==> config.mk <==
export PLATFORM = asap7
export DESIGN_NAME = uart_tx_arbiter_flat
export DESIGN_NICKNAME = d
export VERILOG_FILES = /design/src/rtl/uart_tx_arbiter_if.sv /design/src/rtl/uart_tx_arbiter.sv /design/src/flat_wrapper.sv
export SDC_FILE = /design/constraint.sdc
export NUM_CORES = 1
export LEC_CHECK = 0
export ABC_AREA = 0
export BUFFER_PORTS_ARGS = -buffer_cell BUFx2_ASAP7_75t_R
export CORE_ASPECT_RATIO = 0.75
export CORE_MARGIN = 1
export CORE_UTILIZATION = 38
export CORNER = TC
export DETAILED_ROUTE_END_ITERATION = 6
export PLACE_DENSITY = 0.74
export SYNTH_ARGS = -nofsm -noshare
export SYNTH_HDL_FRONTEND = slang
export SYNTH_SLANG_ARGS = --single-unit
==> constraint.sdc <==
# times in ps, capacitances in fF
create_clock -name clock_i -period 310 [get_ports clock_i]
set_input_delay 15.5 -clock clock_i [delete_from_list [all_inputs] [get_ports clock_i]]
set_output_delay 15.5 -clock clock_i [all_outputs]
set_load 1 [all_outputs]
==> src/rtl/uart_tx_arbiter_if.sv <==
// Client byte-stream requests plus the UART write/busy handshake for uart_tx_arbiter.
// master = requesters and UART side, slave = the arbiter.
interface uart_tx_arbiter_if #(
   parameter int unsigned NUM_CLIENTS = 4
);
   logic [NUM_CLIENTS-1:0]   req_valid;
   logic [8*NUM_CLIENTS-1:0] req_data;
   logic [NUM_CLIENTS-1:0]   req_last;
   logic [NUM_CLIENTS-1:0]   req_ready;
   logic [NUM_CLIENTS-1:0]   grant;
   logic                     uart_write;
   logic [7:0]               uart_data;
   logic                     uart_busy;
   logic                     timeout;

   modport master (
      output req_valid, req_data, req_last, uart_busy,
      input  req_ready, grant, uart_write, uart_data, timeout
   );

   modport slave (
      input  req_valid, req_data, req_last, uart_busy,
      output req_ready, grant, uart_write, uart_data, timeout
   );
endinterface

==> src/rtl/uart_tx_arbiter.sv <==
// Round-robin, frame-locked arbiter sharing one UART transmitter among NUM_CLIENTS requesters.
// Optional idle-grant revocation is compiled in with `define UART_TX_ARB_TIMEOUT_EN.
module uart_tx_arbiter #(
   parameter int unsigned NUM_CLIENTS    = 4,
   parameter int unsigned TIMEOUT_CYCLES = 1024
) (
   input logic              clock_i,
   input logic              reset_i,
   uart_tx_arbiter_if.slave bus
);
   localparam int unsigned PTR_W = $clog2(NUM_CLIENTS);

   if (NUM_CLIENTS < 2 || NUM_CLIENTS > 8 || TIMEOUT_CYCLES < 2) begin : g_param_check
      $error("uart_tx_arbiter: NUM_CLIENTS must be 2..8 and TIMEOUT_CYCLES at least 2");
   end

   typedef enum logic [2:0] {
      IDLE,
      SEND,
      WRITE,
      WAIT_START,
      WAIT_DONE
   } state_t;

   state_t                 state;
   logic [PTR_W-1:0]       ptr;
   logic [PTR_W-1:0]       owner;
   logic [NUM_CLIENTS-1:0] grant;
   logic                   uart_write;
   logic [7:0]             uart_data;
   logic                   frame_end;
   logic                   start_wait;
   logic                   pick_hit;
   logic [PTR_W-1:0]       pick_idx;
   logic                   owner_valid;

`ifdef UART_TX_ARB_TIMEOUT_EN
   localparam int unsigned TMO_W = $clog2(TIMEOUT_CYCLES) + 1;
   localparam logic [TMO_W-1:0] TMO_LAST = TMO_W'(TIMEOUT_CYCLES - 1);
   logic [TMO_W-1:0] idle_cnt;
   logic             timeout;
`endif

   function automatic logic [PTR_W-1:0] wrap_add(input logic [PTR_W-1:0] base,
                                                 input int unsigned offset);
      return PTR_W'((32'(base) + offset) % NUM_CLIENTS);
   endfunction

   // First valid client at or after ptr, searching upward with wrap.
   always_comb begin
      pick_hit = 1'b0;
      pick_idx = ptr;
      for (int unsigned i = 0; i < NUM_CLIENTS; i++) begin
         if (!pick_hit && bus.req_valid[wrap_add(ptr, i)]) begin
            pick_hit = 1'b1;
            pick_idx = wrap_add(ptr, i);
         end
      end
   end

   assign owner_valid   = bus.req_valid[owner];
   assign bus.req_ready = (state == SEND && !bus.uart_busy) ? grant : '0;
   assign bus.grant      = grant;
   assign bus.uart_write = uart_write;
   assign bus.uart_data  = uart_data;
`ifdef UART_TX_ARB_TIMEOUT_EN
   assign bus.timeout    = timeout;
`else
   assign bus.timeout    = 1'b0;
`endif

   always_ff @(posedge clock_i or negedge reset_i) begin
      if (!reset_i) begin
         state      <= IDLE;
         ptr        <= '0;
         owner      <= '0;
         grant      <= '0;
         uart_write <= 1'b0;
         uart_data  <= '0;
         frame_end  <= 1'b0;
         start_wait <= 1'b0;
`ifdef UART_TX_ARB_TIMEOUT_EN
         idle_cnt   <= '0;
         timeout    <= 1'b0;
`endif
      end else begin
         uart_write <= 1'b0;
`ifdef UART_TX_ARB_TIMEOUT_EN
         timeout    <= 1'b0;
`endif
         case (state)
            IDLE: begin
               if (pick_hit && !bus.uart_busy) begin
                  owner <= pick_idx;
                  grant <= NUM_CLIENTS'(1) << pick_idx;
                  state <= SEND;
`ifdef UART_TX_ARB_TIMEOUT_EN
                  idle_cnt <= '0;
`endif
               end
            end

            SEND: begin
`ifdef UART_TX_ARB_TIMEOUT_EN
               // Counts consecutive cycles the owner leaves its valid low.
               if (owner_valid) begin
                  idle_cnt <= '0;
               end else if (idle_cnt != TMO_LAST) begin
                  idle_cnt <= idle_cnt + 1'b1;
               end
`endif
               if (owner_valid && !bus.uart_busy) begin
                  uart_data  <= bus.req_data[{owner, 3'b000} +: 8];
                  frame_end  <= bus.req_last[owner];
                  uart_write <= 1'b1;
                  state      <= WRITE;
               end
`ifdef UART_TX_ARB_TIMEOUT_EN
               else if (!owner_valid && idle_cnt == TMO_LAST) begin
                  timeout <= 1'b1;
                  grant   <= '0;
                  ptr     <= wrap_add(owner, 1);
                  state   <= IDLE;
               end
`endif
            end

            WRITE: begin
               start_wait <= 1'b0;
               state      <= WAIT_START;
            end

            // Give the UART two cycles to raise busy so a missing busy cannot hang us.
            WAIT_START: begin
               if (bus.uart_busy || start_wait) begin
                  state <= WAIT_DONE;
               end else begin
                  start_wait <= 1'b1;
               end
            end

            WAIT_DONE: begin
               if (!bus.uart_busy) begin
                  if (frame_end) begin
                     grant <= '0;
                     ptr   <= wrap_add(owner, 1);
                     state <= IDLE;
                  end else begin
                     state <= SEND;
                  end
               end
            end

            default: state <= IDLE;
         endcase
      end
   end
endmodule

==> src/flat_wrapper.sv <==
// flat-port wrapper written by rule: the top's interface ports become plain ports
module uart_tx_arbiter_flat 
#(
   parameter int unsigned NUM_CLIENTS    = 4,
   parameter int unsigned TIMEOUT_CYCLES = 1024
)
  (clock_i, reset_i, bus_req_valid, bus_req_data, bus_req_last, bus_uart_busy, bus_req_ready, bus_grant, bus_uart_write, bus_uart_data, bus_timeout);
  uart_tx_arbiter_if #(.NUM_CLIENTS(NUM_CLIENTS)) bus_i ();
  input logic clock_i;
  input logic reset_i;
  input wire logic [$bits(bus_i.req_valid)-1:0] bus_req_valid;
  input wire logic [$bits(bus_i.req_data)-1:0] bus_req_data;
  input wire logic [$bits(bus_i.req_last)-1:0] bus_req_last;
  input wire logic [$bits(bus_i.uart_busy)-1:0] bus_uart_busy;
  output wire logic [$bits(bus_i.req_ready)-1:0] bus_req_ready;
  output wire logic [$bits(bus_i.grant)-1:0] bus_grant;
  output wire logic [$bits(bus_i.uart_write)-1:0] bus_uart_write;
  output wire logic [$bits(bus_i.uart_data)-1:0] bus_uart_data;
  output wire logic [$bits(bus_i.timeout)-1:0] bus_timeout;
  assign bus_i.req_valid = bus_req_valid;
  assign bus_i.req_data = bus_req_data;
  assign bus_i.req_last = bus_req_last;
  assign bus_i.uart_busy = bus_uart_busy;
  assign bus_req_ready = bus_i.req_ready;
  assign bus_grant = bus_i.grant;
  assign bus_uart_write = bus_i.uart_write;
  assign bus_uart_data = bus_i.uart_data;
  assign bus_timeout = bus_i.timeout;
  uart_tx_arbiter #(.NUM_CLIENTS(NUM_CLIENTS), .TIMEOUT_CYCLES(TIMEOUT_CYCLES)) u_core (.clock_i(clock_i), .reset_i(reset_i), .bus(bus_i));
endmodule
==> run_results.csv, run 1 <==
group,metric,value,unit
status,status,"finished, final reports clean",
worst_setup_path,worstSetupStartpointType,"flop",
clock_tree,cts_num_sinks,22,
sta,clock.fmax,3.52,GHz
place,portBuffers,59,
final_layout,drive_above_1_share,38.5,%
synthesis,syn_area_per_cell,0.119,um^2
sta,rsz0062_at_grt,"no",
synthesis,synthTopCellsByCount,"43 x INVx1, 27 x NAND2x1, 22 x DFFASRHQNx1, 22 x OA211x2, 13 x OR3x1",
sta,whs,6.06,ps
sta,drv_slew,0,
clock_tree,clk_path_buf_depth,2,
sta,fin_setup_tns,0,ps
final_layout,nets,322,
grt,grt_pass1_wl,820,um
clock_tree,htree_num_levels,1,
floorplan,rows,24,
route,wl,494,um
sta,period_share,91.6,%
place,dp_hpwl,404,um
sta,fin_ws,26.1,ps
floorplan,pin_count,61,
sta,slew_headroom,69.7,%
synthesis,ys_top_cells_by_area,"DFFASRHQNx1 36%, OA211x2 11%, NAND2x1 10%",
place,post-place-ws,29.0,ps
clock_tree,cts_buffers,3,
pwr,p_per_area,17600,mW/mm^2
sta,fin_skew,3.90,ps
floorplan,die_w,11.0,um
worst_setup_path,endpoint_kind,"flop",
floorplan,die_h,8.78,um
route,drc_errors,0,
route,drt_iter0_drc,37,
worst_setup_path,arrival,313,ps
worst_setup_path,path_max_fanout,10,
synthesis,synth-main-ff-cell,"DFFASRHQNx1",
final_layout,area_delta_synth_final,29.3,%
final_layout,instances_no_fill,326,
synthesis,synthCells,196,
synthesis,synth_top_area_share,35.8,%
worst_hold_path,hold_class,"input pin to asynchronous set/reset pin",
clock_tree,clkLatencyLatePin,48,ps
worst_setup_path,crit_required,340,ps
floorplan,coreArea,58.1,um^2
clock_tree,cts-root-buf,"BUFx2",
synthesis,async_flop_share,100,%
synthesis,synth.distinct_cells,29,
sta,finalHoldViolCount,0,
route,num_vias,1948,
route,viasPerCell,5.98,
route,ant_nets,0,
final_layout,nFillCells,345,
final_layout,diodes,0,
synthesis,netlist_area,23.3,um^2
floorplan,dieArea,96.9,um^2
clock_tree,clk_pin_slew_worst_paths,37,ps
clock_tree,cts_tree,"done",
sta,fin_crit,284,ps
grt,grtUsageTotal,6.51,%
synthesis,synth.most_common_cell,"INVx1",
place,gp_congestion,0.547,
pwr,leakagePower,0.0204,uW
route,wire_per_inst,1.52,um
grt,grt_max_degree,26,
pwr,vdd.ir_drop.worst,3.89,mV
synthesis,yosysSeqAreaShare,35.8,%
synthesis,synth_seq_cells,22,
synthesis,yosys.area.top_type,"DFFASRHQNx1",
route,first_pass_iters,4,
place,dp_cells,320,
floorplan,start_util,40.1,%
final_layout,final_util,51.8,%
synthesis,yosysWarnings,1,
sta,setup_violations,0,
grt,globalRouteOverflowTotal,0,
grt,grt_pass1_vias,1857,
flow_run,cap_viol_max_count,0,
sta,tightestPinTransition,96.9,ps
worst_setup_path,worstSetupPathType,"flop to flop",
==> cells by family (layout without fill, tap and decap cells) <==
family	count (synthesis)	after routing	share of synthesized area [%]
compound gates	57	57	28.1
other cells	2	23	0.376
xor+xnor	1	1	0.689
flops	22	22	35.8
simple gates	56	56	21.6
buf+inv	58	119	13.5
==> layer usage <==
layer	part of all wire, %	global-route usage, %	vias up	routed length [um]
M5	6.9	3.63	0	34
M3	43	11.4	115	211
M4	10	2.28	33	51
M6	0	0	0	0
M7	0	0	-	0
M1	-	-	788	-
M2	40	14.8	1012	196
==> flip-flops by register name (all words and copies together) (netlist names) <==
name	cells
u_core.frame_end	1
u_core.start_wait	1
u_core.owner	2
u_core.state	3
u_core.bus.uart_write	1
u_core.bus.uart_data	8
u_core.ptr	2
u_core.bus.grant	4
==> where the power goes <==
group	leakage (uW)	switching, uW	internal, uW
Combinational	0.0162	152	155
Sequential	0.00374	41.7	135
Clock	0.000443	25.5	20.8
Total	0.0204	220	310
==> cell type report <==
class | count | area, um^2 | share of cell area, %
repair buffers | 69 | 5.15 | 17.1
clock buffers | 4 | 0.394 | 1.31
multi-input cells | 114 | 11.7 | 38.9
well taps | 48 | 1.40 | 4.65
inverters | 46 | 2.10 | 6.97
tie cells | 23 | 1.01 | 3.34
flip-flops and latches | 22 | 8.34 | 27.7
==> what timing repair did <==
| item | CTS | global route |
|---|---|---|
| hold buffers | 2 | 0 |
| resized for setup | 0 | 0 |
| setup buffers | 0 | 0 |
| hold endpoints to repair | 22 | 0 |
==> worst max-delay path, stage by stage, from the launching register on <==
cell and delay [ps]:
DFFASRHQNx1 73, INVx3 17, OR4x2 55, OR3x1 64, OR3x1 45, OAI21x1 9
==> cells in the final DEF, fill, tap and decap left out <==
master,n
BUFx2,64
INVx1,43
NAND2x1,27
OA211x2,22
DFFASRHQNx1,22
TIEHIx1,22
OR3x1,13
OAI21x1,11
AO21x1,8
BUFx3,8
NOR2x1,6
OA21x2,5
OAI22x1,5
OR4x1,3
AOI21x1,2
OR2x2,2
AO32x1,2
AND3x1,2
INVx3,1
INVx2,1
OR4x2,1
INVx4,1
XOR2x2,1
AO22x1,1
AO221x1,1
AND5x1,1
OR5x1,1
TIELOx1,1
BUFx8,1
==> through the flow <==
step,instance area [um^2],power [uW]
final,30.1,530
after global routing,30.1,553
after CTS,30.1,532
after detailed placement,29.6,487
after global placement,29.6,484
after floorplan,24.2,423
==> final timing paths <==
path	from	to	slack, ps	cells after the start
setup / recovery	u_core.state[2]$_DFFE_PN0P_	u_core.frame_end$_DFFE_PN0P_	26	5
hold / removal	reset_i	u_core.ptr[1]$_DFFE_PN0P_	6	3
hold reg to reg	u_core.bus.uart_data[4]$_DFFE_PN0P_	u_core.bus.uart_data[4]$_DFFE_PN0P_	55	1
setup reg to reg	u_core.state[2]$_DFFE_PN0P_	u_core.frame_end$_DFFE_PN0P_	26	5
max in group asynchronous	reset_i	u_core.bus.uart_data[7]$_DFFE_PN0P_	278	3
min in group clock_i	bus_uart_busy	u_core.start_wait$_DFFE_PN0P_	12	4
Power figures use the tool's default switching activity.
==> run 2: changes to the inputs <==
--- a/config.mk
+++ b/config.mk
@@ -5,14 +5,14 @@
 export SDC_FILE = /design/constraint.sdc
 export NUM_CORES = 1
 export LEC_CHECK = 0
-export ABC_AREA = 0
+export ABC_AREA = 1
 export BUFFER_PORTS_ARGS = -buffer_cell BUFx2_ASAP7_75t_R
 export CORE_ASPECT_RATIO = 0.75
 export CORE_MARGIN = 1
 export CORE_UTILIZATION = 38
 export CORNER = TC
 export DETAILED_ROUTE_END_ITERATION = 6
-export PLACE_DENSITY = 0.74
+export PLACE_DENSITY = 0.72
 export SYNTH_ARGS = -nofsm -noshare
 export SYNTH_HDL_FRONTEND = slang
 export SYNTH_SLANG_ARGS = --single-unit
==> run_results.csv, run 2 <==
group,metric,value,unit
synthesis,async_flop_share,100,%
floorplan,coreArea,72.8,um^2
worst_setup_path,crit_required,344,ps
synthesis,yosysSeqAreaShare,29.0,%
sta,tightestPinTransition,104,ps
clock_tree,cts_buffers,3,
floorplan,die_h,9.54,um
grt,grt_pass1_vias,2213,
synthesis,synthCells,238,
clock_tree,cts-root-buf,"BUFx2",
route,wl,598,um
pwr,vdd.ir_drop.worst,5.50,mV
route,drc_errors,0,
clock_tree,cts_tree,"done",
clock_tree,clk_pin_slew_worst_paths,43,ps
synthesis,netlist_area,28.8,um^2
pwr,clkPwrFrac,4.4,%
synthesis,synth_seq_cells,22,
route,drt_iter0_drc,53,
pwr,power_frac_comb,76.6,%
grt,grt_max_degree,23,
place,portBuffers,59,
synthesis,yosys.area.top_type,"DFFASRHQNx1",
sta,whs,-0.442,ps
worst_setup_path,rrSetupSlack,-2,ps
final_layout,top_register,"u_core.bus.uart_data",
pwr,seq_power_share,19.0,%
synthesis,yosysWarnings,1,
worst_setup_path,cp_common_cell,"OAI21x1",
floorplan,pin_count,61,
pwr,p_int,468,uW
grt,grt_use_m3,12.6,%
sta,period_share,101,%
sta,slew_headroom,67.5,%
final_layout,drive_above_1_share,45.0,%
worst_setup_path,crit_chain,"BUFx6f -> BUFx3 -> AND2x2 -> OAI21x1 -> NAND2x2 -> BUFx6f -> NAND3x2 -> NAND2x1 -> XOR2x2 -> OAI21x1 -> OAI21x1",
status,violations,"negative hold slack, negative setup slack",
worst_setup_path,cp_slowest_stage_delay,72,ps
final_layout,largest_register_ffs,8,
route,wire_per_inst,1.53,um
grt,m2_usage,13.9,%
synthesis,synthTopCellsByCount,"32 x INVx1, 28 x AO21x1, 27 x NOR2x1, 22 x DFFASRHQNx1, 19 x OAI21x1",
place,dp_hpwl,491,um
final_layout,seqCellArea,8.34,um^2
route,ant_nets,0,
worst_setup_path,ff2ff_path_depth,11,
clock_tree,htree_num_levels,1,
pwr,swShare,47.1,%
grt,grt_pass1_wl,1000,um
synthesis,synth-main-ff-cell,"DFFASRHQNx1",
route,viasPerCell,5.81,
pwr,p_switching,417,uW
sta,clock.fmax,3.21,GHz
floorplan,dieArea,115,um^2
clock_tree,clk_path_buf_depth,2,
worst_setup_path,r2r-start,"u_core.ptr[0]$_DFFE_PN0P_",
final_layout,reg.largest.list,"u_core.bus.uart_data x8, u_core.bus.grant x4, u_core.state x3",
floorplan,die_w,12.0,um
pwr,p_per_area,23400,mW/mm^2
floorplan,rows,27,
grt,grtUsageTotal,6.61,%
place,gp_congestion,0.548,
final_layout,nets,382,
sta,setup_violations,5,
worst_setup_path,worstSetupStartpointType,"flop",
synthesis,ys_top_cells_by_area,"DFFASRHQNx1 29%, AO21x1 8.5%, NOR2x1 8.2%",
synthesis,synth.most_common_cell,"INVx1",
grt,grt_util_m4,4.63,%
grt,busiest_layer,"M2",
pwr,leakagePower,0.0275,uW
worst_setup_path,endpoint_kind,"flop",
worst_setup_path,arrival,345,ps
sta,rsz0062_at_grt,"yes",
worst_hold_path,hold_class,"input pin to asynchronous set/reset pin",
final_layout,diodes,0,
worst_setup_path,r2r_end,"u_core.bus.grant[3]$_DFFE_PN0P_",
worst_setup_path,cp_slowest_cell,"DFFASRHQNx1",
clock_tree,clkLatencyLatePin,50,ps
clock_tree,cts_num_sinks,22,
flow_run,cap_viol_max_count,0,
sta,fin_setup_tns,-5.30,ps
route,num_vias,2277,
final_layout,area_delta_synth_final,31.2,%
sta,drv_slew,0,
sta,fin_skew,5.67,ps
synthesis,syn_area_per_cell,0.121,um^2
grt,globalRouteOverflowTotal,0,
sta,finalHoldViolCount,1,
sta,fin_crit,312,ps
final_layout,final_cell_mix,"64 x BUFx2, 31 x INVx1, 28 x AO21x1, 27 x NOR2x1",
worst_setup_path,path_max_fanout,7,
synthesis,synth.distinct_cells,27,
sta,fin_ws,-1.72,ps
worst_setup_path,worstSetupPathType,"flop to flop",
route,first_pass_iters,6,
final_layout,nFillCells,392,
final_layout,layout_commonest_cell,"BUFx2",
status,status,"complete, but fails checks",
synthesis,synth_top_area_share,29.0,%
pwr,p_total,884,uW
final_layout,multi_input_area,17.9,um^2
floorplan,start_util,39.5,%
-- run 2: cell count changes after synthesis, moves of 11 or more --
cell / before / now
AND2x2: 0 / 17
NOR2x1: 6 / 27
AO21x1: 8 / 28
OA211x2: 22 / 0
NAND2x1: 27 / 13
OR3x1: 13 / 2
INVx1: 43 / 32
-- run 2: worst max path at each step --
stage,start,slack [ps],cells after the start,endpoint
after floorplan,u_core.ptr[0]$_DFFE_PN0P_,12,10,u_core.bus.grant[0]$_DFFE_PN0P_
after global placement,u_core.ptr[0]$_DFFE_PN0P_,-4,10,u_core.bus.grant[3]$_DFFE_PN0P_
after detailed placement,u_core.ptr[0]$_DFFE_PN0P_,-8,10,u_core.bus.grant[0]$_DFFE_PN0P_
after CTS,u_core.ptr[0]$_DFFE_PN0P_,-2,10,u_core.bus.grant[3]$_DFFE_PN0P_
after global routing,u_core.ptr[0]$_DFFE_PN0P_,-13,12,u_core.bus.grant[2]$_DFFE_PN0P_
final,u_core.ptr[0]$_DFFE_PN0P_,-2,11,u_core.bus.grant[3]$_DFFE_PN0P_
-- run 2: power by group through the flow --
stage | logic, uW | registers (uW) | clock network, uW
global placement | 588 | 171 | 0
global route | 711 | 171 | 41.1
floorplan | 512 | 161 | 0
finish | 677 | 168 | 39.2
CTS | 657 | 168 | 39.5
detailed placement | 595 | 171 | 0
-- run 2: critical path, delay by kind of cell (launching register included) --
family	cells	cell delay (ps)
simple gates	4	66
buf+inv	3	71
xor+xnor	1	36
flops	1	72
compound gates	3	50
-- run 2: cell type report --
type	instances	share of cell area (%)
clock buffers	3	0.580
clock inverters	1	0.193
inverters	36	4.40
multi-input cells	167	47.5
flip-flops and latches	22	22.1
well taps	54	4.17
tie cells	23	2.67
repair buffers	86	18.4
-- run 2: per-stage QoR --
step	hold slack (ps)	area, um^2	cells	utilization, %	setup WS (ps)
3_5_place_dp	34.5	35.7	375	49.0	-8.43
3_3_place_gp	33.8	35.7	375	49.0	-3.98
2_1_floorplan	-5.66	29.7	259	-	11.9
5_1_grt	3.20	37.7	392	51.8	-13.2
4_1_cts	3.42	37.3	388	51.3	-1.59
6_report	-0.442	37.7	392	51.8	-1.72
-- run 2: cells by family (layout without fill, tap and decap cells) --
logic type / Yosys count / count (layout) / synth area share, %
compound gates: 74 / 74 / 27.3
xor+xnor: 5 / 5 / 2.79
buf+inv: 47 / 126 / 9.68
flops: 22 / 22 / 29.0
other cells: 2 / 23 / 0.304
simple gates: 88 / 88 / 31.0
-- run 2: metal layers --
metal	routed length, um	up-vias
M1	-	934
M2	227	1181
M3	262	139
M4	89	23
M5	18	0
M6	0	0
M7	0	-
-- run 2: repair_timing --
item                       in CTS  in global routing
hold buffers                    2                  0
setup buffers                   7                  4
resized for setup               6                  0
hold endpoints to repair       22                  0
setup endpoints to repair       6                  9
pin swaps                      13                 10
==> run 3: changes to the inputs <==
--- a/config.mk
+++ b/config.mk
@@ -12,6 +12,7 @@
 export CORE_UTILIZATION = 38
 export CORNER = TC
 export DETAILED_ROUTE_END_ITERATION = 6
+export HOLD_SLACK_MARGIN = 12.0
 export PLACE_DENSITY = 0.72
 export SYNTH_ARGS = -nofsm -noshare
 export SYNTH_HDL_FRONTEND = slang
==> constraint.sdc (replaced) <==
# times in ps, capacitances in fF
create_clock -name clock_i -period 310 [get_ports clock_i]
set_input_delay 62 -clock clock_i [delete_from_list [all_inputs] [get_ports clock_i]]
set_output_delay 62 -clock clock_i [all_outputs]
set_load 1 [all_outputs]
==> run_results.csv, run 3 (synthesis results as in run 2) <==
group,metric,value,unit
route,wire_per_inst,1.54,um
sta,fin_crit,312,ps
route,wl_m3,269,um
grt,grt_max_degree,23,
worst_setup_path,worst-path-buf-inv,3,
final_layout,nFillCells,390,
sta,tightestPinTransition,103,ps
pwr,p_per_area,23500,mW/mm^2
final_layout,reg.largest.list,"u_core.bus.uart_data x8, u_core.bus.grant x4, u_core.state x3",
worst_hold_path,hold_class,"input pin to asynchronous set/reset pin",
clock_tree,cts-root-buf,"BUFx2",
final_layout,final_util,52.0,%
clock_tree,cts_num_sinks,22,
sta,fin_skew,5.46,ps
final_layout,nets,383,
sta,drv_slew,0,
grt,grtUsageTotal,6.66,%
sta,finalHoldViolCount,0,
worst_setup_path,r2r-start,"u_core.ptr[0]$_DFFE_PN0P_",
route,first_pass_iters,2,
route,drc_errors,0,
pwr,clkPwrFrac,4.4,%
grt,globalRouteOverflowTotal,0,
worst_setup_path,crit_required,344,ps
final_layout,largest_register_ffs,8,
worst_setup_path,arrival,346,ps
clock_tree,cts_hold_buffers,0,
sta,slew_headroom,67.7,%
route,drt_iter0_drc,44,
worst_setup_path,cp_slowest_cell,"DFFASRHQNx1",
floorplan,pin_count,61,
grt,grt_pass1_wl,1010,um
status,violations,"negative setup slack",
place,gp_congestion,0.548,
clock_tree,cts_buffers,3,
worst_setup_path,cp_slowest_stage_delay,72,ps
sta,setup_violations,5,
status,status,"complete, but fails checks",
floorplan,die_w,12.0,um
route,route.m4.wl,85,um
sta,clock.fmax,3.20,GHz
final_layout,final_cell_mix,"62 x BUFx2, 30 x INVx1, 28 x AO21x1, 27 x NOR2x1, 24 x BUFx3",
route,m2_length,230,um
route,num_vias,2288,
final_layout,instances_no_fill,393,
worst_setup_path,path_depth,12,
worst_setup_path,worstSetupPathType,"flop to flop",
final_layout,area_delta_synth_final,31.6,%
pwr,leakagePower,0.0278,uW
route,viasPerCell,5.82,
pwr,power_frac_comb,77.0,%
pwr,p_switching,421,uW
final_layout,drive_above_1_share,45.7,%
final_layout,top_register,"u_core.bus.uart_data",
sta,rsz0062_at_grt,"yes",
sta,period_share,101,%
sta,fin_ws,-2.02,ps
place,portBuffers,59,
route,wl,604,um
floorplan,rows,27,
worst_setup_path,worstSetupStartpointType,"flop",
final_layout,layout_commonest_cell,"BUFx2",
place,post-place-ws,-8.43,ps
clock_tree,clkLatencyLatePin,50,ps
clock_tree,clk_path_buf_depth,2,
worst_setup_path,ff2ff_path_depth,12,
worst_setup_path,rrSetupSlack,-2,ps
worst_setup_path,crit_family,"simple AND/OR/NAND/NOR gates",
worst_setup_path,cp_common_cell,"NAND2x2",
clock_tree,htree_num_levels,1,
worst_setup_path,path_max_fanout,7,
pwr,seq_power_share,18.6,%
floorplan,dieArea,115,um^2
final_layout,diodes,0,
floorplan,die_h,9.54,um
grt,grt_pass1_vias,2242,
route,ant_nets,0,
worst_setup_path,crit_chain,"BUFx6f -> BUFx3 -> AND2x2 -> OAI21x1 -> NAND2x2 -> BUFx6f -> AO21x1 -> NAND2x1 -> NAND2x2 -> NAND2x2 -> NAND2x2 -> OAI21x1",
clock_tree,clk_pin_slew_worst_paths,43,ps
worst_setup_path,endpoint_kind,"flop",
place,dp_cells,375,
pwr,p_total,889,uW
clock_tree,cts_tree,"done",
pwr,p_int,468,uW
flow_run,cap_viol_max_count,0,
pwr,swShare,47.3,%
worst_setup_path,crit_path_start,"u_core.ptr[0]$_DFFE_PN0P_",
floorplan,coreArea,72.8,um^2
floorplan,start_util,39.5,%
place,dp_hpwl,491,um
pwr,vdd.ir_drop.worst,5.02,mV
run 3: cell count changes in the layout (fill, tap and decap cells not counted), sizes merged:
cell,previous run,this run
BUF,89,90
run 3: layout make-up:
cell class / count / area, um^2 / area share [%]
inverters: 36 / 1.68 / 4.43
multi-input cells: 167 / 18.0 / 47.5
flip-flops and latches: 22 / 8.34 / 22.0
tie cells: 23 / 1.01 / 2.66
clock buffers: 3 / 0.219 / 0.578
well taps: 54 / 1.57 / 4.16
clock inverters: 1 / 0.0729 / 0.193
repair buffers: 87 / 6.98 / 18.4
run 3: per-layer routing:
layer | global-route usage [%] | up-vias | share of wire, %
M7 | 0 | - | 0
M6 | 0 | 0 | 0
M5 | 1.01 | 0 | 3.1
M4 | 4.66 | 25 | 14
M3 | 12.9 | 139 | 45
M2 | 13.8 | 1189 | 38
M1 | - | 935 | -
run 3: final timing paths:
path	endpoint
worst max-delay path	u_core.bus.grant[2]$_DFFE_PN0P_
worst min-delay path	u_core.bus.grant[0]$_DFFE_PN0P_
worst max register to register	u_core.bus.grant[2]$_DFFE_PN0P_
worst min register to register	u_core.bus.grant[0]$_DFFE_PN0P_
max in group asynchronous	u_core.bus.uart_data[2]$_DFFE_PN0P_
min in group clock_i	u_core.state[1]$_DFFE_PN0P_
run 3: power groups by stage:
stage          clock (uW)  combinational, uW  sequential [uW]
2_1_floorplan           0                512              161
3_3_place_gp            0                588              171
6_report             39.3                684              165
4_1_cts              39.5                667              167
5_1_grt              41.1                717              168
3_5_place_dp            0                595              171
run 3: worst reg2reg max path: cells and delay by family (launching register included):
family / cells / stage delay [ps]
and+or+nand+nor: 6 / 100
buffers and inverters: 3 / 72
DFF: 1 / 72
AOI/OAI and AO/OA: 3 / 53
run 3: per-stage QoR:
step	setup TNS, ps	area, um^2	hold slack [ps]
final	-7.90	37.9	14.7
after global routing	-90.1	37.9	17.1
after CTS	-5.97	37.4	18.7
after detailed placement	-44.9	35.7	69.7
after global placement	-17.8	35.7	68.1
after floorplan	0	29.7	40.8
run 3: timing repair:
item / CTS / global route
setup buffers: 10 / 4
endpoints found under the setup margin: 10 / 13
pin swaps: 14 / 13
gates resized for setup: 6 / 2
gates cloned: 0 / 0
